### config.mk
export PLATFORM = asap7
export DESIGN_NAME = control_unit_flat
export DESIGN_NICKNAME = d
export VERILOG_FILES = /design/src/rtl/control_unit_pkg.sv /design/src/rtl/control_unit_if.sv /design/src/rtl/control_unit_decoder.sv /design/src/rtl/control_unit.sv /design/src/flat_wrapper.sv
export SDC_FILE = /design/constraint.sdc
export NUM_CORES = 1
export LEC_CHECK = 0
export BUFFER_PORTS_ARGS = -buffer_cell BUFx3_ASAP7_75t_R
export CAP_MARGIN = 40
export CORE_ASPECT_RATIO = 0.9
export CORE_UTILIZATION = 40
export CORNER = TC
export CTS_CLUSTER_DIAMETER = 8
export DETAILED_ROUTE_END_ITERATION = 10
export PLACE_DENSITY = 0.62
export REMOVE_ABC_BUFFERS = 1
export SLEW_MARGIN = 20
export SYNTH_ARGS = -nofsm -noshare
export SYNTH_HDL_FRONTEND = slang
export SYNTH_SLANG_ARGS = --single-unit
### constraint.sdc
# times in ps, capacitances in fF
create_clock -name clk -period 240 [get_ports clk]
set_input_delay 24 -clock clk [delete_from_list [all_inputs] [get_ports clk]]
set_output_delay 24 -clock clk [all_outputs]
set_load 0.5 [all_outputs]
### src/rtl/control_unit_pkg.sv
// Shared types and constants for the instruction sequencer: opcodes, FSM states,
// ALU select codes and instruction field positions.
package cpu_pkg;

  typedef enum logic [3:0] {
    OP_LOAD  = 4'h0,
    OP_STORE = 4'h1,
    OP_ADD   = 4'h2,
    OP_SUB   = 4'h3,
    OP_NOOP  = 4'h4,
    OP_HALT  = 4'h5
  } opcode_t;

  typedef enum logic [3:0] {
    S_INIT   = 4'd0,
    S_FETCH  = 4'd1,
    S_DECODE = 4'd2,
    S_LOAD_A = 4'd3,
    S_LOAD_B = 4'd4,
    S_STORE  = 4'd5,
    S_ADD    = 4'd6,
    S_SUB    = 4'd7,
    S_NOOP   = 4'd8,
    S_HALT   = 4'd9
  } state_t;

  localparam logic [1:0] ALU_PASS = 2'b00;
  localparam logic [1:0] ALU_ADD  = 2'b01;
  localparam logic [1:0] ALU_SUB  = 2'b10;

  localparam int OP_MSB      = 15;
  localparam int OP_LSB      = 12;
  localparam int RA_MSB      = 11;
  localparam int RA_LSB      = 8;
  localparam int RB_MSB      = 7;
  localparam int RB_LSB      = 4;
  localparam int RD_MSB      = 3;
  localparam int RD_LSB      = 0;
  localparam int LD_ADDR_MSB = 11;
  localparam int LD_ADDR_LSB = 4;
  localparam int ST_ADDR_MSB = 7;
  localparam int ST_ADDR_LSB = 0;

  function automatic logic [1:0] alu_op(input opcode_t op);
    case (op)
      OP_ADD:  alu_op = ALU_ADD;
      OP_SUB:  alu_op = ALU_SUB;
      default: alu_op = ALU_PASS;
    endcase
  endfunction

endpackage

### src/rtl/control_unit_if.sv
// Control bus between the sequencer (master) and the ROM / register-file /
// data-memory datapath (slave).
interface control_unit_if #(
  parameter int PC_W     = 7,
  parameter int D_ADDR_W = 8
);
  logic [15:0]         instr_data;
  logic [PC_W-1:0]     PC_addr;
  logic                D_W_en;
  logic [D_ADDR_W-1:0] D_addr;
  logic                RF_W_en;
  logic [3:0]          RF_W_addr;
  logic [3:0]          RF_Ra_addr;
  logic [3:0]          RF_Rb_addr;
  logic                RF_s;
  logic [1:0]          ALU_s0;
  logic                halted;
  logic [3:0]          state_o;

  modport master (
    input  instr_data,
    output PC_addr, D_W_en, D_addr, RF_W_en, RF_W_addr, RF_Ra_addr,
           RF_Rb_addr, RF_s, ALU_s0, halted, state_o
  );

  modport slave (
    output instr_data,
    input  PC_addr, D_W_en, D_addr, RF_W_en, RF_W_addr, RF_Ra_addr,
           RF_Rb_addr, RF_s, ALU_s0, halted, state_o
  );
endinterface

### src/rtl/control_unit_decoder.sv
// Splits the instruction register into opcode and operand fields; the data
// address comes from a different bit range for LOAD than for STORE.
module instr_decoder
  import cpu_pkg::*;
(
  input  logic [15:0] ir,
  output opcode_t     opcode,
  output logic [3:0]  ra,
  output logic [3:0]  rb,
  output logic [3:0]  rd,
  output logic [7:0]  addr
);

  assign opcode = opcode_t'(ir[OP_MSB:OP_LSB]);
  assign ra     = ir[RA_MSB:RA_LSB];
  assign rb     = ir[RB_MSB:RB_LSB];
  assign rd     = ir[RD_MSB:RD_LSB];
  assign addr   = (opcode == OP_LOAD) ? ir[LD_ADDR_MSB:LD_ADDR_LSB]
                                      : ir[ST_ADDR_MSB:ST_ADDR_LSB];

endmodule

### src/rtl/control_unit.sv
// Multi-cycle fetch/decode/execute sequencer: owns PC, IR and the FSM and
// drives every datapath control line combinationally from state and IR.
module control_unit
  import cpu_pkg::*;
#(
  parameter int PC_W     = 7,
  parameter int D_ADDR_W = 8
) (
  input logic            clk,
  input logic            reset_n,
  control_unit_if.master bus
);

  state_t          state;
  state_t          next_state;
  logic [PC_W-1:0] pc;
  logic [15:0]     ir;

  opcode_t    ir_op;
  logic [3:0] ra;
  logic [3:0] rb;
  logic [3:0] rd;
  logic [7:0] addr;

  instr_decoder u_decoder (
    .ir     (ir),
    .opcode (ir_op),
    .ra     (ra),
    .rb     (rb),
    .rd     (rd),
    .addr   (addr)
  );

  always_ff @(posedge clk or negedge reset_n) begin
    if (!reset_n) begin
      state <= S_INIT;
      pc    <= '0;
      ir    <= '0;
    end else begin
      state <= next_state;
      if (state == S_INIT) begin
        pc <= '0;
        ir <= '0;
      end else if (state == S_DECODE) begin
        ir <= bus.instr_data;
        pc <= pc + PC_W'(1);
      end
    end
  end

  // Dispatch looks at the ROM word directly because IR only loads at the end of DECODE.
  always_comb begin
    next_state     = state;
    bus.D_W_en     = 1'b0;
    bus.D_addr     = '0;
    bus.RF_W_en    = 1'b0;
    bus.RF_W_addr  = '0;
    bus.RF_Ra_addr = '0;
    bus.RF_Rb_addr = '0;
    bus.RF_s       = 1'b0;
    bus.ALU_s0     = ALU_PASS;
    bus.halted     = 1'b0;
    case (state)
      S_INIT:   next_state = S_FETCH;
      S_FETCH:  next_state = S_DECODE;
      S_DECODE: begin
        case (opcode_t'(bus.instr_data[OP_MSB:OP_LSB]))
          OP_LOAD:  next_state = S_LOAD_A;
          OP_STORE: next_state = S_STORE;
          OP_ADD:   next_state = S_ADD;
          OP_SUB:   next_state = S_SUB;
          OP_HALT:  next_state = S_HALT;
          default:  next_state = S_NOOP;
        endcase
      end
      S_LOAD_A, S_LOAD_B: begin
        bus.D_addr    = D_ADDR_W'(addr);
        bus.RF_W_addr = rd;
        bus.RF_s      = 1'b1;
        bus.RF_W_en   = (state == S_LOAD_B);
        next_state    = (state == S_LOAD_A) ? S_LOAD_B : S_FETCH;
      end
      S_STORE: begin
        bus.RF_Ra_addr = ra;
        bus.D_addr     = D_ADDR_W'(addr);
        bus.D_W_en     = 1'b1;
        next_state     = S_FETCH;
      end
      S_ADD, S_SUB: begin
        bus.RF_Ra_addr = ra;
        bus.RF_Rb_addr = rb;
        bus.RF_W_addr  = rd;
        bus.RF_W_en    = 1'b1;
        bus.ALU_s0     = alu_op(ir_op);
        next_state     = S_FETCH;
      end
      S_NOOP:   next_state = S_FETCH;
      S_HALT: begin
        bus.halted = 1'b1;
        next_state = S_HALT;
      end
      default:  next_state = S_INIT;
    endcase
  end

  assign bus.PC_addr = pc;
  assign bus.state_o = state;

endmodule
### src/flat_wrapper.sv
// flat-port wrapper written by rule: the top's interface ports become plain ports
module control_unit_flat import cpu_pkg::*;
#(
  parameter int PC_W     = 7,
  parameter int D_ADDR_W = 8
)
  (clk, reset_n, bus_instr_data, bus_PC_addr, bus_D_W_en, bus_D_addr, bus_RF_W_en, bus_RF_W_addr, bus_RF_Ra_addr, bus_RF_Rb_addr, bus_RF_s, bus_ALU_s0, bus_halted, bus_state_o);
  control_unit_if #(.PC_W(PC_W), .D_ADDR_W(D_ADDR_W)) bus_i ();
  input logic clk;
  input logic reset_n;
  input wire logic [$bits(bus_i.instr_data)-1:0] bus_instr_data;
  output wire logic [$bits(bus_i.PC_addr)-1:0] bus_PC_addr;
  output wire logic [$bits(bus_i.D_W_en)-1:0] bus_D_W_en;
  output wire logic [$bits(bus_i.D_addr)-1:0] bus_D_addr;
  output wire logic [$bits(bus_i.RF_W_en)-1:0] bus_RF_W_en;
  output wire logic [$bits(bus_i.RF_W_addr)-1:0] bus_RF_W_addr;
  output wire logic [$bits(bus_i.RF_Ra_addr)-1:0] bus_RF_Ra_addr;
  output wire logic [$bits(bus_i.RF_Rb_addr)-1:0] bus_RF_Rb_addr;
  output wire logic [$bits(bus_i.RF_s)-1:0] bus_RF_s;
  output wire logic [$bits(bus_i.ALU_s0)-1:0] bus_ALU_s0;
  output wire logic [$bits(bus_i.halted)-1:0] bus_halted;
  output wire logic [$bits(bus_i.state_o)-1:0] bus_state_o;
  assign bus_i.instr_data = bus_instr_data;
  assign bus_PC_addr = bus_i.PC_addr;
  assign bus_D_W_en = bus_i.D_W_en;
  assign bus_D_addr = bus_i.D_addr;
  assign bus_RF_W_en = bus_i.RF_W_en;
  assign bus_RF_W_addr = bus_i.RF_W_addr;
  assign bus_RF_Ra_addr = bus_i.RF_Ra_addr;
  assign bus_RF_Rb_addr = bus_i.RF_Rb_addr;
  assign bus_RF_s = bus_i.RF_s;
  assign bus_ALU_s0 = bus_i.ALU_s0;
  assign bus_halted = bus_i.halted;
  assign bus_state_o = bus_i.state_o;
  control_unit #(.PC_W(PC_W), .D_ADDR_W(D_ADDR_W)) u_core (.clk(clk), .reset_n(reset_n), .bus(bus_i));
endmodule
==> out/metrics.yaml, run 1 <==
num_rows: 26
design.core.area_um2: 56.5
ant_nets: 0
yosys.area.top_type: "DFFASRHQNx1_ASAP7_75t_R"
yosysUniqueCellTypes: 33
via_count: 2094
global_route_wire_length_before_repair_um: 924
finish.instance_area_um2: 35.9
fmax_mhz: 3440
max-clock-path-buffers: 2
clock_tree_from_tritoncts: "done"
final_nets: 328
pin_count: 55
diodes: 0
detail_route.drc_violations: 0
clockRootBuffer: "BUFx2_ASAP7_75t_R"
clkLatencyLatePin_ps: 54
die-width_um: 10.1
synth_comb_area_leader: "compound AO/OA/AOI/OAI gates"
synth_xor_area_share_pct: 0
drt_total_wl_um: 571
postSynthRegisterBits: 27
cellLeakagePower_uw: 0.0368
cts_max_level: 1
drive_gt1_share_pct: 53.4
synth-compound-area-share_pct: 23.0
area_growth_syn_to_layout_pct: 52.2
crit_path_end_kind: "output pin"
fp.dieArea_um2: 93.6
chipHeight_um: 9.28
grt_pass1_vias: 2053
post_synthesis_adder_cell_area_fraction_pct: 0.557
worst_ep_arrival_time_ps: 267
vdd_drop_max_v: 0.00197
run_status: "complete, but fails checks"
cts_made_buffers: 3
post_synth_inst_count: 172
grt_start_max_net_pins: 28
worstMarginPinSlew_ps: 118
detail_route.wl_per_cell_um: 1.58
io_buffers: 54
setup_slack_ps: -50.6
hold_class: "in2reg"
syn_area_um2: 23.6
grt_use_total_pct: 7.59
synth_simple_gate_area_share_pct: 22.3
critical_path_peak_fanout: 8
floorplan.initialDensity_pct: 41.7
total_power_uw: 157
worstSetupPathType: "reg2out"
synthDominantCellAreaShare_pct: 43.4
final-max-slew-violation-count: 0
timing_hold_violations_final: 0
rsz0062_at_grt: "yes"
setup-violations-final: 30
finalCriticalPeriod_ps: 291
finalCritPeriodShare_pct: 121
placer_congestion_estimate: 0.588
drt_first_iter_violations: 36
final.setup_skew_ps: 5.92
slew_headroom_pct: 63.2
via_per_inst: 5.80
cts_num_sinks: 27
failed_checks: "setup timing"
placement.cell_area_um2: 31.7
cell_area_power_density_nw_per_um2: 4370
maxCapViolCount: 0
firstDrtPassIters: 3
dp_hpwl_um: 414
avgSynthCellArea_um2: 0.137
post_synth_main_area_contributors: "DFFASRHQNx1_ASAP7_75t_R, NOR2x1_ASAP7_75t_R, AO22x2_ASAP7_75t_R"
synthesis.yosys.warnings: 1
worst_setup_path_start_kind: "register"
worstPathRequired_ps: 216
synth_sequential_area_ratio_pct: 43.4
clkTransAtPathRegs_ps: 50
gr-total-overflow: 0
[critical path, stage by stage (launching register included)]
cell	delay (ps)
DFFASRHQNx1_ASAP7_75t_R	79
NOR2x1_ASAP7_75t_R	19
AND2x2_ASAP7_75t_R	24
OA21x2_ASAP7_75t_R	32
OA211x2_ASAP7_75t_R	40
BUFx3_ASAP7_75t_R	18
[area by class of cell]
cell class	instances	area (um2)
fillers	339	20.6
multi-input cells	104	11.1
flip-flops and latches	27	10.2
repair buffers	117	10.1
well taps	52	1.52
inverters	30	1.40
tie cells	27	1.18
clock buffers	3	0.219
clock inverters	1	0.0875
[Yosys cell counts, drive strengths merged]
cell type / n
INV: 30
DFFASRHQN: 27
NOR2: 19
AO22: 16
AO21: 11
BUF: 11
NAND2: 10
OA211: 9
AND3: 7
OR3: 6
AND2: 4
AND4: 3
OR2: 3
AO33: 2
OA21: 2
OAI21: 2
OR4: 2
AND5: 1
AO32: 1
AOI21: 1
MAJ: 1
NAND3: 1
OAI22: 1
OR5: 1
TIEHI: 1
[kinds of logic (layout without fill, tap and decap cells)]
| group | Yosys count | count (layout) |
|---|---|---|
| compound gates | 45 | 45 |
| fa+ha+maj | 1 | 1 |
| flops | 27 | 27 |
| buf+inv | 41 | 151 |
| simple gates | 57 | 58 |
| other cells | 1 | 27 |
[worst paths after layout]
kind	from	to	slack [ps]	cells past startpoint
setup reg to reg	u_core.bus.state_o[2]$_DFF_PN0_	u_core.bus.PC_addr[4]$_DFFE_PN0P_	-12	7
min in group asynchronous	reset_n	u_core.ir[14]$_DFFE_PN0P_	7	3
hold reg to reg	u_core.ir[12]$_DFFE_PN0P_	u_core.ir[12]$_DFFE_PN0P_	72	2
setup / recovery	u_core.bus.state_o[1]$_DFF_PN0_	bus_D_addr[6]	-51	5
hold / removal	bus_instr_data[12]	u_core.ir[12]$_DFFE_PN0P_	2	4
max in group asynchronous	reset_n	u_core.bus.PC_addr[0]$_DFFE_PN0P_	199	3
[timing repair]
action / in CTS / in global routing
hold endpoints to repair: 46 / 0
gates resized for setup: 9 / 3
hold buffers: 33 / 0
pin swaps: 13 / 2
setup buffers: 8 / 3
endpoints found under the setup margin: 36 / 42
cloned: 0 / 1
[state kept, by name, indices dropped and copies added (netlist names)]
register / flops
u_core.ir: 16
u_core.bus.state_o: 4
u_core.bus.PC_addr: 7
[where the power goes]
part           switching, uW  internal, uW  total (uW)
registers                  0          74.9        74.9
clock network           43.0          15.2        58.2
logic                   10.6          13.0        23.7
total                   53.6           103         157
[cell usage in the layout, fill, tap and decap left out]
| cell type | n |
|---|---|
| OAI22x1_ASAP7_75t_R | 1 |
| AND3x1_ASAP7_75t_R | 6 |
| OR4x1_ASAP7_75t_R | 2 |
| INVx1_ASAP7_75t_R | 25 |
| MAJx2_ASAP7_75t_R | 1 |
| TIEHIx1_ASAP7_75t_R | 27 |
| AO22x1_ASAP7_75t_R | 5 |
| OA211x2_ASAP7_75t_R | 9 |
| AO21x1_ASAP7_75t_R | 7 |
| INVx4_ASAP7_75t_R | 1 |
| NOR2x1_ASAP7_75t_R | 19 |
| BUFx4f_ASAP7_75t_R | 1 |
| AND2x2_ASAP7_75t_R | 4 |
| BUFx3_ASAP7_75t_R | 77 |
| BUFx6f_ASAP7_75t_R | 6 |
| AOI21x1_ASAP7_75t_R | 1 |
| BUFx2_ASAP7_75t_R | 36 |
| AO32x1_ASAP7_75t_R | 1 |
| OAI21x1_ASAP7_75t_R | 2 |
| AND4x1_ASAP7_75t_R | 3 |
| INVx3_ASAP7_75t_R | 1 |
| AND2x4_ASAP7_75t_R | 1 |
| OR3x1_ASAP7_75t_R | 6 |
| AO21x2_ASAP7_75t_R | 4 |
| OR5x1_ASAP7_75t_R | 1 |
| OR2x2_ASAP7_75t_R | 3 |
| NAND2x2_ASAP7_75t_R | 1 |
| AO22x2_ASAP7_75t_R | 11 |
| AO33x2_ASAP7_75t_R | 2 |
| DFFASRHQNx1_ASAP7_75t_R | 27 |
| NAND2x1_ASAP7_75t_R | 9 |
| AND5x1_ASAP7_75t_R | 1 |
| AND3x4_ASAP7_75t_R | 1 |
| OA21x2_ASAP7_75t_R | 2 |
| NAND3x1_ASAP7_75t_R | 1 |
| INVx2_ASAP7_75t_R | 4 |
[per-stage QoR]
step,setup slack (ps),hold slack (ps),utilization [%],TNS [ps],cells
floorplan,-14.6,2.84,-,-50.2,187
CTS,-49.2,0.990,62.6,-1017,357
global placement,4.80,35.8,56.1,0,313
global route,-60.7,1.44,63.5,-1343,361
detailed placement,2.94,36.0,56.1,0,313
finish,-50.6,2.40,63.5,-1086,361
[layer usage]
| layer | vias to the layer above | share of wire [%] | GRT usage (%) | routed length, um |
|---|---|---|---|---|
| M7 | - | 0 | 0 | 0 |
| M2 | 1106 | 37 | 16.4 | 214 |
| M1 | 831 | - | - | - |
| M5 | 0 | 5.3 | 2.83 | 30 |
| M3 | 119 | 48 | 15.7 | 276 |
| M4 | 38 | 8.8 | 2.03 | 50 |
| M6 | 0 | 0 | 0 | 0 |
No activity file was read; power rests on OpenSTA's default activity.
==> inputs of run 2 (changes only) <==
--- a/config.mk
+++ b/config.mk
@@ -6,12 +6,13 @@
 export NUM_CORES = 1
 export LEC_CHECK = 0
 export BUFFER_PORTS_ARGS = -buffer_cell BUFx3_ASAP7_75t_R
-export CAP_MARGIN = 40
+export CAP_MARGIN = 20
 export CORE_ASPECT_RATIO = 0.9
 export CORE_UTILIZATION = 40
 export CORNER = TC
 export CTS_CLUSTER_DIAMETER = 8
 export DETAILED_ROUTE_END_ITERATION = 10
+export MAX_ROUTING_LAYER = M5
 export PLACE_DENSITY = 0.62
 export REMOVE_ABC_BUFFERS = 1
 export SLEW_MARGIN = 20
==> out/metrics.yaml, run 2 (same netlist as run 1, synthesis figures left out) <==
placer_congestion_estimate: 0.588
netSwitchingFraction_pct: 29.7
grt_use_total_pct: 9.52
maxCapViolCount: 0
via_per_inst: 5.92
max-clock-path-buffers: 2
worst_setup_path_start_kind: "register"
drive_gt1_share_pct: 52.8
final_core_util_pct: 62.5
chipHeight_um: 9.28
final_common_cell: "BUFx3_ASAP7_75t_R"
cts_made_buffers: 3
cts_max_level: 1
setup_slack_ps: -47.5
floorplan.initialDensity_pct: 41.7
setup-violations-final: 27
dp_hpwl_um: 413
finalCriticalPeriod_ps: 287
cell_internal_pwr_uw: 118
run_status: "complete, but fails checks"
max_flop_register: "u_core.ir"
share_of_power_burned_in_combinational_logic_pct: 13.9
most_frequent_cells_in_the_layout: "BUFx3_ASAP7_75t_R, BUFx2_ASAP7_75t_R, DFFASRHQNx1_ASAP7_75t_R, TIEHIx1_ASAP7_75t_R, INVx1_ASAP7_75t_R"
finalCritPeriodShare_pct: 120
p_clk_share_pct: 41.6
clockRootBuffer: "BUFx2_ASAP7_75t_R"
clkLatencyLatePin_ps: 51
power.net_switching_uw: 50.0
largest_register_ffs: 16
hold_class: "in2reg"
grt_start_max_net_pins: 28
drt_total_wl_um: 553
gr-total-overflow: 0
area_growth_syn_to_layout_pct: 49.9
worstMarginPinSlew_ps: 117
total_power_uw: 168
cts_num_sinks: 27
design.core.area_um2: 56.5
clkTransAtPathRegs_ps: 45
crit_path_end_kind: "output pin"
final_nets: 322
worst_ep_arrival_time_ps: 263
diodes: 0
clock_tree_from_tritoncts: "done"
final.setup_skew_ps: 4.34
die-width_um: 10.1
timing_hold_violations_final: 0
ant_nets: 0
rsz0062_at_grt: "yes"
vdd_drop_max_v: 0.00205
slew_headroom_pct: 63.5
via_count: 2100
num-fill-cells: 307
firstDrtPassIters: 4
global_route_wire_length_before_repair_um: 888
grt_pass1_vias: 1961
cell_area_power_density_nw_per_um2: 4760
drt_first_iter_violations: 25
fp.dieArea_um2: 93.6
failed_checks: "setup timing"
worstSetupPathType: "reg2out"
setup.reg_to_reg.worst_slack_ps: 0.3
detail_route.wl_per_cell_um: 1.56
io_buffers: 54
fmax_mhz: 3480
num_rows: 26
detail_route.drc_violations: 0
worstPathRequired_ps: 216
critical_path_peak_fanout: 8
cellLeakagePower_uw: 0.0356
seq_power_share_pct: 44.5
final-max-slew-violation-count: 0
pin_count: 55
## run 2: routing by layer
metal / up-vias / wire length (um) / GRT usage, %
M7: - / 0 / -
M6: 0 / 0 / -
M5: 0 / 23 / 2.34
M4: 42 / 54 / 2.17
M3: 129 / 276 / 15.1
M2: 1111 / 199 / 15.9
M1: 818 / - / -
## run 2: final timing paths
check,from,end,depth (start not counted)
worst max-delay path,u_core.bus.state_o[1]$_DFF_PN0_,bus_D_addr[4],5
worst min-delay path,bus_instr_data[14],u_core.ir[14]$_DFFE_PN0P_,3
worst max register to register,u_core.bus.state_o[0]$_DFF_PN0_,u_core.ir[10]$_DFFE_PN0P_,5
worst min register to register,u_core.ir[12]$_DFFE_PN0P_,u_core.ir[12]$_DFFE_PN0P_,2
max in group asynchronous,reset_n,u_core.bus.PC_addr[2]$_DFFE_PN0P_,3
min in group asynchronous,reset_n,u_core.ir[14]$_DFFE_PN0P_,3
## run 2: area by class of cell
cell class              count  area [um2]  share of cell area (%)
inverters                  30        1.40                    3.96
flip-flops and latches     27        10.2                    29.0
multi-input cells         103        11.0                    31.2
clock buffers               4       0.423                    1.20
repair buffers            112        9.56                    27.1
tie cells                  27        1.18                    3.34
well taps                  52        1.52                    4.29
## run 2: power groups by stage
stage | clock network [uW] | logic [uW] | registers [uW]
final | 69.9 | 23.4 | 74.9
after global routing | 74.2 | 24.7 | 74.9
after CTS | 71.0 | 22.9 | 74.9
after detailed placement | 0 | 14.4 | 78.0
after global placement | 0 | 14.4 | 78.0
after floorplan | 0 | 4.57 | 78.1
## run 2: metrics by stage
stage	setup TNS (ps)	hold slack [ps]	instance area (um2)	std cells	setup WS (ps)
floorplan	-50.2	2.84	23.6	187	-14.6
global placement	0	35.8	31.7	313	5.56
detailed placement	0	35.7	31.7	313	4.51
CTS	-958	0.381	35.2	354	-45.6
global route	-1228	1.27	35.3	355	-56.7
finish	-971	2.80	35.3	355	-47.5
## run 2: what timing repair did
item / CTS / global route
hold buffers: 31 / 1
pin swaps: 13 / 3
gates resized for setup: 8 / 1
setup endpoints to repair: 35 / 35
setup buffers: 6 / 1
cloned: 0 / 0
endpoints found under the hold margin: 44 / 1
## run 2: worst max-delay path, cell delays in order (launching register included)
cell and delay [ps]:
DFFASRHQNx1_ASAP7_75t_R 78, NOR2x1_ASAP7_75t_R 20, AND2x2_ASAP7_75t_R 24, OA21x2_ASAP7_75t_R 32
OA211x2_ASAP7_75t_R 40, BUFx3_ASAP7_75t_R 19
